===== src/rtl/pipeline_hazard_controller_pkg.sv =====
// riscv_pipe_pkg: shared types and widths for the pipeline hazard controller.
package riscv_pipe_pkg;
    localparam int REG_AW = 5;
    typedef enum logic [1:0] {FWD_RF = 2'b00, FWD_MEM = 2'b01, FWD_WB = 2'b10} fwd_sel_t;
    typedef enum logic [1:0] {HZ_RUN, HZ_MEM_WAIT, HZ_ERROR} hz_state_t;
endpackage


===== src/rtl/pipeline_hazard_controller_if.sv =====
// pipeline_hazard_if: stage register fields in, pipeline-register controls out.
interface pipeline_hazard_if
    import riscv_pipe_pkg::*;
#(
    parameter int REG_AW = riscv_pipe_pkg::REG_AW
);
    logic [REG_AW-1:0] id_rs1, id_rs2, ex_rs1, ex_rs2, ex_rd, mem_rd, wb_rd;
    logic id_use_rs1, id_use_rs2, ex_mem_read, ex_branch_taken;
    logic mem_reg_write, wb_reg_write, dmem_req, dmem_ready;
    logic pc_en, if_id_en, id_ex_en, ex_mem_en, mem_wb_en;
    logic if_id_flush, id_ex_flush, mem_error;
    fwd_sel_t fwd_a_sel, fwd_b_sel;
    logic [31:0] stall_cnt, flush_cnt, memwait_cnt;
    modport master (
        output id_rs1, id_rs2, ex_rs1, ex_rs2, ex_rd, mem_rd, wb_rd,
               id_use_rs1, id_use_rs2, ex_mem_read, ex_branch_taken,
               mem_reg_write, wb_reg_write, dmem_req, dmem_ready,
        input  pc_en, if_id_en, id_ex_en, ex_mem_en, mem_wb_en,
               if_id_flush, id_ex_flush, mem_error, fwd_a_sel, fwd_b_sel,
               stall_cnt, flush_cnt, memwait_cnt
    );
    modport slave (
        input  id_rs1, id_rs2, ex_rs1, ex_rs2, ex_rd, mem_rd, wb_rd,
               id_use_rs1, id_use_rs2, ex_mem_read, ex_branch_taken,
               mem_reg_write, wb_reg_write, dmem_req, dmem_ready,
        output pc_en, if_id_en, id_ex_en, ex_mem_en, mem_wb_en,
               if_id_flush, id_ex_flush, mem_error, fwd_a_sel, fwd_b_sel,
               stall_cnt, flush_cnt, memwait_cnt
    );
endinterface


===== src/rtl/pipeline_forward_unit.sv =====
// pipeline_forward_unit: EX operand bypass select for one source register; x0 never bypassed.
module pipeline_forward_unit
    import riscv_pipe_pkg::*;
#(
    parameter int REG_AW = riscv_pipe_pkg::REG_AW
) (
    input  logic [REG_AW-1:0] rs,
    input  logic [REG_AW-1:0] mem_rd,
    input  logic [REG_AW-1:0] wb_rd,
    input  logic              mem_reg_write,
    input  logic              wb_reg_write,
    output fwd_sel_t          sel
);
    assign sel = (mem_reg_write && mem_rd == rs && rs != '0) ? FWD_MEM :
                 (wb_reg_write && wb_rd == rs && rs != '0) ? FWD_WB : FWD_RF;
endmodule


===== src/rtl/pipeline_hazard_controller.sv =====
// pipeline_hazard_controller: freeze/flush/stall sequencing and forwarding for the 5-stage pipe.
// Optional perf counters built only with HAZARD_PERF_CNT_EN defined.
module pipeline_hazard_controller
    import riscv_pipe_pkg::*;
#(
    parameter int MEM_TIMEOUT = 15
) (
    input logic              clk,
    input logic              reset,
    pipeline_hazard_if.slave hz
);
    localparam int CW = $clog2(MEM_TIMEOUT + 1);
    hz_state_t     state;
    logic [CW-1:0] wait_cnt;
    logic          load_use, freeze, halt, flush, stall;
    pipeline_forward_unit u_fwd_a (
        .rs(hz.ex_rs1), .mem_rd(hz.mem_rd), .wb_rd(hz.wb_rd),
        .mem_reg_write(hz.mem_reg_write), .wb_reg_write(hz.wb_reg_write), .sel(hz.fwd_a_sel)
    );
    pipeline_forward_unit u_fwd_b (
        .rs(hz.ex_rs2), .mem_rd(hz.mem_rd), .wb_rd(hz.wb_rd),
        .mem_reg_write(hz.mem_reg_write), .wb_reg_write(hz.wb_reg_write), .sel(hz.fwd_b_sel)
    );
    assign load_use = hz.ex_mem_read && hz.ex_rd != '0 &&
                      ((hz.id_use_rs1 && hz.id_rs1 == hz.ex_rd) || (hz.id_use_rs2 && hz.id_rs2 == hz.ex_rd));
    assign freeze = (state == HZ_RUN && hz.dmem_req && !hz.dmem_ready) ||
                    (state == HZ_MEM_WAIT && !hz.dmem_ready);
    assign halt  = freeze || state == HZ_ERROR;
    // A redirect discards the stalled ID instruction, so it outranks load-use.
    assign flush = !halt && hz.ex_branch_taken;
    assign stall = !halt && !hz.ex_branch_taken && load_use;
    always_comb begin
        hz.pc_en       = !halt && !stall;
        hz.if_id_en    = !halt && !stall;
        hz.id_ex_en    = !halt;
        hz.ex_mem_en   = !halt;
        hz.mem_wb_en   = !halt;
        hz.if_id_flush = flush;
        hz.id_ex_flush = flush || stall;
    end
    always_ff @(posedge clk or posedge reset) begin
        if (reset) begin
            state        <= HZ_RUN;
            wait_cnt     <= '0;
            hz.mem_error <= 1'b0;
        end else begin
            case (state)
                HZ_RUN: if (freeze) begin
                    state    <= HZ_MEM_WAIT;
                    wait_cnt <= CW'(1);
                end
                HZ_MEM_WAIT: if (hz.dmem_ready) begin
                    state    <= HZ_RUN;
                    wait_cnt <= '0;
                end else if (wait_cnt == CW'(MEM_TIMEOUT)) begin
                    state        <= HZ_ERROR;
                    hz.mem_error <= 1'b1;
                end else begin
                    wait_cnt <= wait_cnt + CW'(1);
                end
                default: ;
            endcase
        end
    end
`ifdef HAZARD_PERF_CNT_EN
    always_ff @(posedge clk or posedge reset) begin
        if (reset) begin
            hz.stall_cnt   <= '0;
            hz.flush_cnt   <= '0;
            hz.memwait_cnt <= '0;
        end else begin
            if (stall) hz.stall_cnt <= hz.stall_cnt + 32'd1;
            if (flush) hz.flush_cnt <= hz.flush_cnt + 32'd1;
            if (freeze) hz.memwait_cnt <= hz.memwait_cnt + 32'd1;
        end
    end
`else
    assign hz.stall_cnt   = '0;
    assign hz.flush_cnt   = '0;
    assign hz.memwait_cnt = '0;
`endif
endmodule


===== src/flat_wrapper.sv =====
// flat-port wrapper written by rule: the top's interface ports become plain ports
module pipeline_hazard_controller_flat import riscv_pipe_pkg::*;
#(
    parameter int MEM_TIMEOUT = 15
)
  (clk, reset, hz_id_rs1, hz_id_rs2, hz_ex_rs1, hz_ex_rs2, hz_ex_rd, hz_mem_rd, hz_wb_rd, hz_id_use_rs1, hz_id_use_rs2, hz_ex_mem_read, hz_ex_branch_taken, hz_mem_reg_write, hz_wb_reg_write, hz_dmem_req, hz_dmem_ready, hz_pc_en, hz_if_id_en, hz_id_ex_en, hz_ex_mem_en, hz_mem_wb_en, hz_if_id_flush, hz_id_ex_flush, hz_mem_error, hz_fwd_a_sel, hz_fwd_b_sel, hz_stall_cnt, hz_flush_cnt, hz_memwait_cnt);
  pipeline_hazard_if hz_i ();
  input logic clk;
  input logic reset;
  input wire logic [$bits(hz_i.id_rs1)-1:0] hz_id_rs1;
  input wire logic [$bits(hz_i.id_rs2)-1:0] hz_id_rs2;
  input wire logic [$bits(hz_i.ex_rs1)-1:0] hz_ex_rs1;
  input wire logic [$bits(hz_i.ex_rs2)-1:0] hz_ex_rs2;
  input wire logic [$bits(hz_i.ex_rd)-1:0] hz_ex_rd;
  input wire logic [$bits(hz_i.mem_rd)-1:0] hz_mem_rd;
  input wire logic [$bits(hz_i.wb_rd)-1:0] hz_wb_rd;
  input wire logic [$bits(hz_i.id_use_rs1)-1:0] hz_id_use_rs1;
  input wire logic [$bits(hz_i.id_use_rs2)-1:0] hz_id_use_rs2;
  input wire logic [$bits(hz_i.ex_mem_read)-1:0] hz_ex_mem_read;
  input wire logic [$bits(hz_i.ex_branch_taken)-1:0] hz_ex_branch_taken;
  input wire logic [$bits(hz_i.mem_reg_write)-1:0] hz_mem_reg_write;
  input wire logic [$bits(hz_i.wb_reg_write)-1:0] hz_wb_reg_write;
  input wire logic [$bits(hz_i.dmem_req)-1:0] hz_dmem_req;
  input wire logic [$bits(hz_i.dmem_ready)-1:0] hz_dmem_ready;
  output wire logic [$bits(hz_i.pc_en)-1:0] hz_pc_en;
  output wire logic [$bits(hz_i.if_id_en)-1:0] hz_if_id_en;
  output wire logic [$bits(hz_i.id_ex_en)-1:0] hz_id_ex_en;
  output wire logic [$bits(hz_i.ex_mem_en)-1:0] hz_ex_mem_en;
  output wire logic [$bits(hz_i.mem_wb_en)-1:0] hz_mem_wb_en;
  output wire logic [$bits(hz_i.if_id_flush)-1:0] hz_if_id_flush;
  output wire logic [$bits(hz_i.id_ex_flush)-1:0] hz_id_ex_flush;
  output wire logic [$bits(hz_i.mem_error)-1:0] hz_mem_error;
  output wire logic [$bits(hz_i.fwd_a_sel)-1:0] hz_fwd_a_sel;
  output wire logic [$bits(hz_i.fwd_b_sel)-1:0] hz_fwd_b_sel;
  output wire logic [$bits(hz_i.stall_cnt)-1:0] hz_stall_cnt;
  output wire logic [$bits(hz_i.flush_cnt)-1:0] hz_flush_cnt;
  output wire logic [$bits(hz_i.memwait_cnt)-1:0] hz_memwait_cnt;
  assign hz_i.id_rs1 = hz_id_rs1;
  assign hz_i.id_rs2 = hz_id_rs2;
  assign hz_i.ex_rs1 = hz_ex_rs1;
  assign hz_i.ex_rs2 = hz_ex_rs2;
  assign hz_i.ex_rd = hz_ex_rd;
  assign hz_i.mem_rd = hz_mem_rd;
  assign hz_i.wb_rd = hz_wb_rd;
  assign hz_i.id_use_rs1 = hz_id_use_rs1;
  assign hz_i.id_use_rs2 = hz_id_use_rs2;
  assign hz_i.ex_mem_read = hz_ex_mem_read;
  assign hz_i.ex_branch_taken = hz_ex_branch_taken;
  assign hz_i.mem_reg_write = hz_mem_reg_write;
  assign hz_i.wb_reg_write = hz_wb_reg_write;
  assign hz_i.dmem_req = hz_dmem_req;
  assign hz_i.dmem_ready = hz_dmem_ready;
  assign hz_pc_en = hz_i.pc_en;
  assign hz_if_id_en = hz_i.if_id_en;
  assign hz_id_ex_en = hz_i.id_ex_en;
  assign hz_ex_mem_en = hz_i.ex_mem_en;
  assign hz_mem_wb_en = hz_i.mem_wb_en;
  assign hz_if_id_flush = hz_i.if_id_flush;
  assign hz_id_ex_flush = hz_i.id_ex_flush;
  assign hz_mem_error = hz_i.mem_error;
  assign hz_fwd_a_sel = hz_i.fwd_a_sel;
  assign hz_fwd_b_sel = hz_i.fwd_b_sel;
  assign hz_stall_cnt = hz_i.stall_cnt;
  assign hz_flush_cnt = hz_i.flush_cnt;
  assign hz_memwait_cnt = hz_i.memwait_cnt;
  pipeline_hazard_controller #(.MEM_TIMEOUT(MEM_TIMEOUT)) u_core (.clk(clk), .reset(reset), .hz(hz_i));
endmodule

===== config.mk =====
export PLATFORM = ihp-sg13g2
export DESIGN_NAME = pipeline_hazard_controller_flat
export DESIGN_NICKNAME = d
export VERILOG_FILES = /design/src/rtl/pipeline_hazard_controller_pkg.sv /design/src/rtl/pipeline_hazard_controller_if.sv /design/src/rtl/pipeline_forward_unit.sv /design/src/rtl/pipeline_hazard_controller.sv /design/src/flat_wrapper.sv
export SDC_FILE = /design/constraint.sdc
export NUM_CORES = 1
export LEC_CHECK = 0
export BUFFER_PORTS_ARGS = -buffer_cell sg13g2_buf_2
export CAP_MARGIN = 25
export CORE_MARGIN = 20
export CORE_UTILIZATION = 40
export DETAILED_ROUTE_END_ITERATION = 8
export PLACE_DENSITY = 0.95
export SYNTH_ARGS = -nofsm -noshare
export SYNTH_HDL_FRONTEND = slang
export SYNTH_SLANG_ARGS = --single-unit

===== constraint.sdc =====
create_clock -name clk -period 1.4 [get_ports clk]
set_input_delay 0.28 -clock clk [delete_from_list [all_inputs] [get_ports clk]]
set_output_delay 0.28 -clock clk [all_outputs]
set_load 0.02 [all_outputs]

==> results of run 1 <==
-- synth_stat cells (all sizes together) (4+ instances only) --
cell type,count
a21oi,7
and2,4
buf,100
dfrbpq,7
inv,4
nand2,4
nand4,4
nor2,6
nor4,8
o21ai,6
xnor2,19
xor2,12
-- state kept, by name (all words and copies together) (netlist names) --
signal               count
u_core.state             2
u_core.hz.mem_error      1
u_core.wait_cnt          4
-- final cells by class --
| cell class | count | area (sq um) |
|---|---|---|
| Timing Repair Buffer | 57 | 515 |
| Multi-Input combinational cell | 86 | 1000 |
| Clock buffer | 3 | 43.5 |
| Inverter | 4 | 21.8 |
| Fill cell | 296 | 2270 |
| Clock inverter | 1 | 5.44 |
| Tie cell | 96 | 697 |
| Sequential cell | 7 | 343 |
-- power breakdown --
part / switching, W / internal (W) / total [W]
sequential: 0.0000226 / 0.000317 / 0.000340
combinational: 0.000210 / 0.000102 / 0.000311
clock: 0.0000472 / 0.0000803 / 0.000128
-- per-stage QoR --
step,instance area [sq um],cells
after global routing,2630,254
after floorplan,2790,293
after CTS,2630,254
after detailed placement,2580,250
after global placement,2580,250
final,2630,254
-- metal layers --
metal	vias to the layer above	track usage
Metal1	560	-
Metal3	12	0.0995
Metal2	420	0.175
Metal5	-	0
Metal4	0	0
-- kinds of logic after synthesis --
group | share of synthesized area
buffers and inverters | 0.356
multiplexers | 0.00863
AND/OR/NAND/NOR | 0.181
AO/OA/AOI/OAI | 0.0733
XOR/XNOR | 0.214
other | 0.00345
flip-flops | 0.163
-- worst min path at each step --
stage                                    from                  end  slack (ps)  cells past startpoint
final                     u_core.hz.mem_error  u_core.hz.mem_error         280                      1
after global routing      u_core.hz.mem_error  u_core.hz.mem_error         300                      1
after CTS                 u_core.hz.mem_error  u_core.hz.mem_error         290                      1
after detailed placement  u_core.hz.mem_error  u_core.hz.mem_error         280                      1
after global placement    u_core.hz.mem_error  u_core.hz.mem_error         270                      1
after floorplan            u_core.wait_cnt[2]   u_core.wait_cnt[2]         270                      2
-- critical path: cells and delay by family --
| family | cells | cell delay (ps) |
|---|---|---|
| buffers and inverters | 2 | 210 |
| and+or+nand+nor | 4 | 550 |
==> results.txt, run 1 <==
----------------------------------------------------
[STA]
  Number of max-slew violations in the final report ... 0
  Setup tns final ... 0 ps
  Setup slack after layout ... 66.5 ps
  Minimum hold slack ... 283 ps
  Final critical delay including setup and external delays ... 1330 ps
  Endpoints failing hold ... 0
  Pins over their fanout limit ... 0
  Maximum clock rate ... 0.750 GHz
  Max_slew headroom ... 0.914
  RSZ-0062 raised after global routing ... no
  Number of endpoints failing setup at the final stage ... 0
  Period utilisation layout ... 0.952
  Worst clock skew ... 4.35 ps
  Slew at the pin closest to its max-slew limit ... 215 ps

[Clock tree]
  Clock insertion delay at the later pin of the skew report ... 160 ps
  Clock tree from TritonCTS ... built
  Post-cts repair resize count ... 0
  Postcts setup bufs ... 0
  Post-CTS Hold Buffers ... 0
  Clock transition at the registers of the reported paths ... 30 ps
  Num Clock Sinks ... 7
  Deepest clock path buffer count ... 2
  Number of levels the H-tree was split into ... 1
  TritonCTS Buffers ... 3
  Buffer type at the clock tree root ... sg13g2_buf_4

[Floorplanning]
  Area enclosed by the die boundary ... 0.0127 sq mm
  Top Ports ... 153
  Horizontal die dimension ... 113 microns
  Effective utilization at floorplan ... 0.429
  Number of rows created at floorplan ... 18
  Num tapcells ... 0
  Core area ... 0.00490 sq mm
  Vertical extent of the die ... 113 microns

[Yosys]
  Post-synthesis sequential element count ... 7
  Number of standard cells after synthesis ... 198
  Number of warnings reported in the yosys synthesis log ... 1
  Post-synthesis area per instance ... 10.6 sq um
  Netlist area before placement ... 0.00210 sq mm
  Fraction of the yosys area taken by sequential cells ... 0.163
  Portion of synthesized cell area occupied by the leading cell type ... 0.342
  Ranking of synthesized cells by area ... sg13g2_buf_1 34%, sg13g2_dfrbpq_1 16%, sg13g2_xnor2_1 13%, sg13g2_xor2_1 8.3%, sg13g2_nor4_1 3.1%
  Count of cell types in the netlist ... 24
  Post-synthesis cell type with the largest combined area ... sg13g2_buf_1
  Most instantiated flip-flop cell in the synthesis netlist ... sg13g2_dfrbpq_1

[Global route]
  Via count of the first global-routing pass ... 1107
  Wire length of the first global-routing pass ... 8650 microns
  Leftover overflow at the end of global routing ... 0
  Pin count of the biggest net entering global routing ... 8
  Antenna violations before repair ... 0
  Global-route usage over all layers ... 0.0661

[Pwr]
  PnR Total Power ... 0.000779 W
  Power density cells ... 296 mW/mm^2
  Worst IR drop on VDD ... 0.716 mV
  Static Leakage ... 152 nW

[Place]
  Global placement routability congestion ... 0.627
  Placed wire-length estimate ... 5890 microns
  Minimum setup slack after placement ... 74.1 ps
  Buffers added on ports ... 56

[Detailed routing]
  Number of DRC markers after the initial detailed-route iteration ... 51
  DRC Markers ... 0
  Wirelength per Cell ... 24.8 microns
  Metal4 layer wire length in the routed design ... 45 microns
  Wire length on Metal2 ... 3630 microns
  Metal3 layer wire length in the routed design ... 2620 microns
  Count of nets left with antenna violations after detail routing ... 0
  Via count ... 992
  Avg Vias per Cell ... 3.91
  Pre-antenna DRT Iters ... 4
  Detailed Route WL ... 6290 microns
  Topmost layer with routed signal wires ... Metal4

[Final layout]
  Commonest cells after routing, fill and taps aside ... 96 x sg13g2_tielo, 56 x sg13g2_buf_2, 19 x sg13g2_xnor2_1
  Final core area utilization ... 0.537
  Final #Nets ... 300
  Most common cell after layout, fill and taps aside ... sg13g2_tielo
  N_diodes ... 0
  Synthesis-to-layout area growth ... 25.0%
  Fraction of layout instances using a drive strength above 1 ... 0.244

[Worst setup path]
  Endpoint of the worst-slack reg-to-reg timing path ... u_core.wait_cnt[1]
  FF-to-FF path depth ... 5
  Register-to-register path setup slack ... 500 ps
  Endpoint arrival time on the critical path ... 1050 ps
  Critical path's largest stage delay ... 160 ps
  Biggest fanout along the worst timing path ... 3
  Critical path class ... primary input to primary output
  Cell occurring most often along the worst timing path ... sg13g2_nor4_1
  Reg-to-reg startpoint ... u_core.state[0]
  Critical path destination ... hz_fwd_b_sel[1]
  Crit end category ... primary output
  Required @ worst endpoint ... 1120 ps
  CP max-delay cell ... sg13g2_nor2b_1
  Source of the critical timing path ... hz_ex_rs2[2]
  Critical path, cell by cell ... buf_2 > nor4_1 > nor2b_1 > nor4_1 > nor4_1 > buf_2
  Type of element launching the critical path ... primary input

[Outcome]
  Status ... completed

[Min path]
  Hold Crit Class ... register to register

[Job]
  Max-Cap Viols ... 0

----------------------------------------------------
Power figures use the tool's default switching activity.
==> run 2, diff against run 1 <==
PLACE_DENSITY = 0.91   (was 0.95)
==> results.txt, run 2 (same netlist as run 1, synthesis figures left out) <==
----------------------------------------------------
[STA]
  Number of endpoints failing setup at the final stage ... 0
  Endpoints failing hold ... 0
  Setup slack after layout ... 76.7 ps
  Final critical delay including setup and external delays ... 1320 ps
  Pins over their fanout limit ... 0
  Slew at the pin closest to its max-slew limit ... 206 ps
  Number of max-slew violations in the final report ... 0
  Maximum clock rate ... 0.756 GHz
  RSZ-0062 raised after global routing ... no
  Max_slew headroom ... 0.918
  Period utilisation layout ... 0.945
  Minimum hold slack ... 281 ps
  Setup tns final ... 0 ps
  Worst clock skew ... 5.07 ps

[Clock tree]
  Clock insertion delay at the later pin of the skew report ... 160 ps
  Deepest clock path buffer count ... 2
  Buffer type at the clock tree root ... sg13g2_buf_4
  Post-CTS Hold Buffers ... 0
  Number of levels the H-tree was split into ... 1
  Clock tree from TritonCTS ... built
  TritonCTS Buffers ... 3
  Num Clock Sinks ... 7
  Clock transition at the registers of the reported paths ... 30 ps

[Final layout]
  # fillers ... 291
  Most common cell after layout, fill and taps aside ... sg13g2_tielo
  Final core area utilization ... 0.540
  Summed area of non-filler cells in the final layout ... 0.00264 sq mm
  Commonest cells after routing, fill and taps aside ... 96 x sg13g2_tielo, 56 x sg13g2_buf_2, 19 x sg13g2_xnor2_1
  Max reg flops ... 4
  Final #Nets ... 300
  Top register by number of flip-flops ... u_core.wait_cnt
  Fraction of layout instances using a drive strength above 1 ... 0.252
  Synthesis-to-layout area growth ... 25.7%
  Area taken by flip-flops and latches ... 343 sq um
  Largest registers ... u_core.wait_cnt x4, u_core.state x2, u_core.hz.mem_error x1
  N_diodes ... 0
  Area of the multi-input gates ... 0.00102 sq mm

[Floorplanning]
  Horizontal die dimension ... 113 microns
  Effective utilization at floorplan ... 0.429
  Number of rows created at floorplan ... 18
  Top Ports ... 153
  Core area ... 0.00490 sq mm
  Area enclosed by the die boundary ... 0.0127 sq mm
  Vertical extent of the die ... 113 microns
  Num tapcells ... 0

[Global route]
  Antenna violations before repair ... 0
  Pin count of the biggest net entering global routing ... 8
  Wire length of the first global-routing pass ... 8780 microns
  Global-route usage over all layers ... 0.0663
  Via count of the first global-routing pass ... 1137
  Leftover overflow at the end of global routing ... 0

[Detailed routing]
  Via count ... 1008
  Pre-antenna DRT Iters ... 4
  Wire length on Metal2 ... 3670 microns
  Avg Vias per Cell ... 3.97
  Count of nets left with antenna violations after detail routing ... 0
  Wirelength per Cell ... 25.1 microns
  DRC Markers ... 0
  Metal4 layer wire length in the routed design ... 69 microns
  Metal3 layer wire length in the routed design ... 2650 microns
  Number of DRC markers after the initial detailed-route iteration ... 65
  Detailed Route WL ... 6390 microns

[Pwr]
  Combinational Power Share ... 0.401
  Share of total power in the clock network ... 0.166
  Switching portion of total power ... 0.363
  Sequential fraction of design power ... 0.433
  Net switching power ... 0.000285 W
  Static Leakage ... 152 nW
  Worst IR drop on VDD ... 1.01 mV
  Power density cells ... 297 mW/mm^2
  Cell-internal power ... 0.000500 W

[Worst setup path]
  CP max-delay cell ... sg13g2_nor4_2
  Crit end category ... primary output
  Required @ worst endpoint ... 1120 ps
  Number of buffers and inverters on the critical path ... 2
  Critical path, cell by cell ... buf_2 > xor2_1 > nor4_2 > a22oi_1 > o21ai_1 > and2_1 > buf_2
  Endpoint arrival time on the critical path ... 1040 ps
  Cell occurring most often along the worst timing path ... sg13g2_buf_2
  Biggest fanout along the worst timing path ... 3
  Type of element launching the critical path ... primary input
  Critical path's top delay family ... simple AND/OR/NAND/NOR gates
  Critical path class ... primary input to primary output
  Critical path's largest stage delay ... 150 ps

[Place]
  Total cell area at the placement stage ... 0.00258 sq mm
  Minimum setup slack after placement ... 62.5 ps
  Placed wire-length estimate ... 5950 microns
  Buffers added on ports ... 56
  Global placement routability congestion ... 0.619

[Min path]
  Hold Crit Class ... register to register

[Outcome]
  Status ... completed

[Job]
  Max-Cap Viols ... 0

----------------------------------------------------
## run 2: area by class of cell
type / count / share of cell area
inverters: 4 / 0.00824
flip-flops and latches: 7 / 0.130
clock buffers: 3 / 0.0165
multi-input cells: 86 / 0.385
clock inverters: 1 / 0.00206
repair buffers: 57 / 0.195
tie cells: 96 / 0.264
## run 2: per-stage QoR
step / instances / total power [W]
3_3_place_gp: 250 / 0.000630
6_report: 254 / 0.000784
3_5_place_dp: 250 / 0.000638
2_1_floorplan: 293 / 0.000600
4_1_cts: 254 / 0.000768
5_1_grt: 254 / 0.000825
## run 2: per-layer routing
metal	part of all wire	GRT usage
Metal5	0	0
Metal2	0.57	0.174
Metal4	0.011	0
Metal3	0.41	0.100
## run 2: final timing paths
kind,slack [ps],start,to,depth (start not counted)
worst max-delay path,80,hz_ex_rd[0],hz_id_ex_flush,7
worst min-delay path,280,u_core.hz.mem_error,u_core.hz.mem_error,1
max in group asynchronous,900,reset,u_core.hz.mem_error,2
worst min register to register,280,u_core.hz.mem_error,u_core.hz.mem_error,1
min in group asynchronous,480,reset,u_core.state[0],2
worst max register to register,450,u_core.wait_cnt[0],u_core.wait_cnt[1],5
## run 2: power groups by stage
stage	sequential (W)	combinational (W)	clock, W
3_3_place_gp	0.000339	0.000291	0
2_1_floorplan	0.000336	0.000264	0
5_1_grt	0.000342	0.000345	0.000138
3_5_place_dp	0.000342	0.000297	0
4_1_cts	0.000339	0.000298	0.000131
6_report	0.000339	0.000315	0.000130
## run 2: timing repair
action | CTS | global route
gates resized for setup | 0 | 2
hold endpoints to repair | 0 | 0
setup buffers | 0 | 0
endpoints found under the setup margin | 0 | 2
==> run 3, diff against run 2 <==
CORE_UTILIZATION = 34   (was 40)
PLACE_DENSITY = 0.82   (was 0.91)
clock period = 1.1 ns   (was 1.4 ns; I/O delays follow)
==> results.txt, run 3 (same netlist as run 1, synthesis figures left out) <==
----------------------------------------------------
[Outcome]
  Status ... finished, violations left
  Violations in the final reports ... negative setup slack

[Worst setup path]
  Crit end category ... primary output
  Biggest fanout along the worst timing path ... 3
  Endpoint arrival time on the critical path ... 940 ps
  Type of element launching the critical path ... primary input
  Number of buffers and inverters on the critical path ... 2
  Instance count on the critical path ... 7
  FF-to-FF path depth ... 5
  Critical path class ... primary input to primary output
  Required @ worst endpoint ... 880 ps
  Critical path's largest stage delay ... 140 ps
  CP max-delay cell ... sg13g2_nor4_2
  Critical path's top delay family ... simple AND/OR/NAND/NOR gates
  Critical path, cell by cell ... buf_16 > xor2_1 > nor4_2 > a22oi_1 > nor3_1 > nor2b_2 > buf_2

[Floorplanning]
  Num tapcells ... 0
  Number of rows created at floorplan ... 20
  Top Ports ... 153
  Core area ... 0.00591 sq mm
  Area enclosed by the die boundary ... 0.0141 sq mm
  Vertical extent of the die ... 119 microns
  Horizontal die dimension ... 119 microns
  Effective utilization at floorplan ... 0.356

[Final layout]
  Synthesis-to-layout area growth ... 52.0%
  Final core area utilization ... 0.540
  Area taken by flip-flops and latches ... 343 sq um
  Max reg flops ... 4
  Fraction of layout instances using a drive strength above 1 ... 0.284
  Top register by number of flip-flops ... u_core.wait_cnt
  Most common cell after layout, fill and taps aside ... sg13g2_tielo
  Non-filler cells in the finished layout ... 271
  Final #Nets ... 317
  Largest registers ... u_core.wait_cnt x4, u_core.state x2, u_core.hz.mem_error x1
  Area of the multi-input gates ... 0.00109 sq mm
  Commonest cells after routing, fill and taps aside ... 96 x sg13g2_tielo, 45 x sg13g2_buf_2, 19 x sg13g2_xnor2_1
  N_diodes ... 0
  Summed area of non-filler cells in the final layout ... 0.00320 sq mm
  # fillers ... 332

[STA]
  RSZ-0062 raised after global routing ... yes
  Number of max-slew violations in the final report ... 0
  Endpoints failing hold ... 0
  Maximum clock rate ... 0.861 GHz
  Worst clock skew ... 0.856 ps
  Setup slack after layout ... -61.0 ps
  Pins over their fanout limit ... 0
  Period utilisation layout ... 1.06
  Max_slew headroom ... 0.928
  Number of endpoints failing setup at the final stage ... 7
  Final critical delay including setup and external delays ... 1160 ps
  Slew at the pin closest to its max-slew limit ... 181 ps
  Setup tns final ... -350 ps

[Detailed routing]
  Via count ... 1106
  Detailed Route WL ... 7120 microns
  DRC Markers ... 0
  Number of DRC markers after the initial detailed-route iteration ... 33
  Wirelength per Cell ... 26.3 microns
  Metal3 layer wire length in the routed design ... 3180 microns
  Wire length on Metal2 ... 3800 microns
  Metal4 layer wire length in the routed design ... 140 microns
  Pre-antenna DRT Iters ... 4
  Count of nets left with antenna violations after detail routing ... 0
  Avg Vias per Cell ... 4.08

[Pwr]
  Static Leakage ... 194 nW
  Power density cells ... 339 mW/mm^2
  Worst IR drop on VDD ... 1.11 mV

[Place]
  Placed instance count ... 264
  Buffers added on ports ... 56
  Global placement routability congestion ... 0.615
  Minimum setup slack after placement ... -89.4 ps
  Total cell area at the placement stage ... 0.00273 sq mm
  Placed wire-length estimate ... 5910 microns

[Clock tree]
  Post-CTS Hold Buffers ... 0
  Clock insertion delay at the later pin of the skew report ... 160 ps
  Buffer type at the clock tree root ... sg13g2_buf_4
  TritonCTS Buffers ... 3
  Deepest clock path buffer count ... 2
  Clock tree from TritonCTS ... built
  Number of levels the H-tree was split into ... 1
  Num Clock Sinks ... 7
  Clock transition at the registers of the reported paths ... 30 ps

[Global route]
  Antenna violations before repair ... 0
  Via count of the first global-routing pass ... 1238
  Pin count of the biggest net entering global routing ... 8
  Leftover overflow at the end of global routing ... 0
  Wire length of the first global-routing pass ... 9610 microns
  Global-route usage over all layers ... 0.0651

[Min path]
  Hold Crit Class ... register to register
  Hold path cells ... 1

[Job]
  Max-Cap Viols ... 0

----------------------------------------------------
run 3: changes by cell type in the layout (fill, tap and decap cells not counted):
| cell | delta |
|---|---|
| sg13g2_a21oi_1 | -1 |
| sg13g2_a21oi_2 | +1 |
| sg13g2_buf_1 | +13 |
| sg13g2_buf_16 | +6 |
| sg13g2_buf_2 | -11 |
| sg13g2_buf_8 | +9 |
| sg13g2_nor2b_1 | -2 |
| sg13g2_nor2b_2 | +2 |
| sg13g2_nor3_1 | -1 |
| sg13g2_nor3_2 | +1 |
| sg13g2_nor4_1 | -5 |
| sg13g2_nor4_2 | +5 |
run 3: report_power, final:
part	switching (W)	total, W	internal, W
Clock	0.0000660	0.000168	0.000102
Combinational	0.000291	0.000487	0.000197
Sequential	0.0000247	0.000428	0.000403
Total	0.000381	0.00108	0.000702
run 3: worst register-to-register path, delay by kind of cell (launching register included):
family	cells	stage delay, ps
compound gates	2	250
xor+xnor	1	110
flops	1	210
simple gates	2	200
run 3: metal layers:
| layer | share of wire | vias up | global-route usage |
|---|---|---|---|
| Metal5 | 0 | - | 0 |
| Metal4 | 0.020 | 0 | 0.00548 |
| Metal3 | 0.45 | 16 | 0.103 |
| Metal2 | 0.53 | 492 | 0.160 |
| Metal1 | - | 598 | - |
run 3: path summary, 6_finish.rpt:
| kind | start | to | slack [ps] |
|---|---|---|---|
| min in group asynchronous | reset | u_core.hz.mem_error | 400 |
| worst min register to register | u_core.hz.mem_error | u_core.hz.mem_error | 280 |
| worst max register to register | u_core.wait_cnt[1] | u_core.wait_cnt[1] | 210 |
| worst max-delay path | hz_ex_rd[2] | hz_if_id_en | -60 |
| worst min-delay path | u_core.hz.mem_error | u_core.hz.mem_error | 280 |
| max in group asynchronous | reset | u_core.wait_cnt[0] | 680 |
run 3: area by class of cell:
class | instances | share of cell area
Multi-Input combinational cell | 86 | 0.342
Timing Repair Buffer | 74 | 0.311
Tie cell | 96 | 0.218
Sequential cell | 7 | 0.107
Clock buffer | 3 | 0.0136
Inverter | 4 | 0.00681
Clock inverter | 1 | 0.00170
run 3: stage by stage:
stage	power [W]	hold WS [ps]
detailed placement	0.000826	276
global placement	0.000817	273
CTS	0.00103	286
global route	0.00115	298
floorplan	0.000768	270
finish	0.00108	282
run 3: timing repair:
action,in CTS,in global routing
setup endpoints to repair,6,11
pin swaps,15,10
resized for setup,15,17
setup buffers,2,1
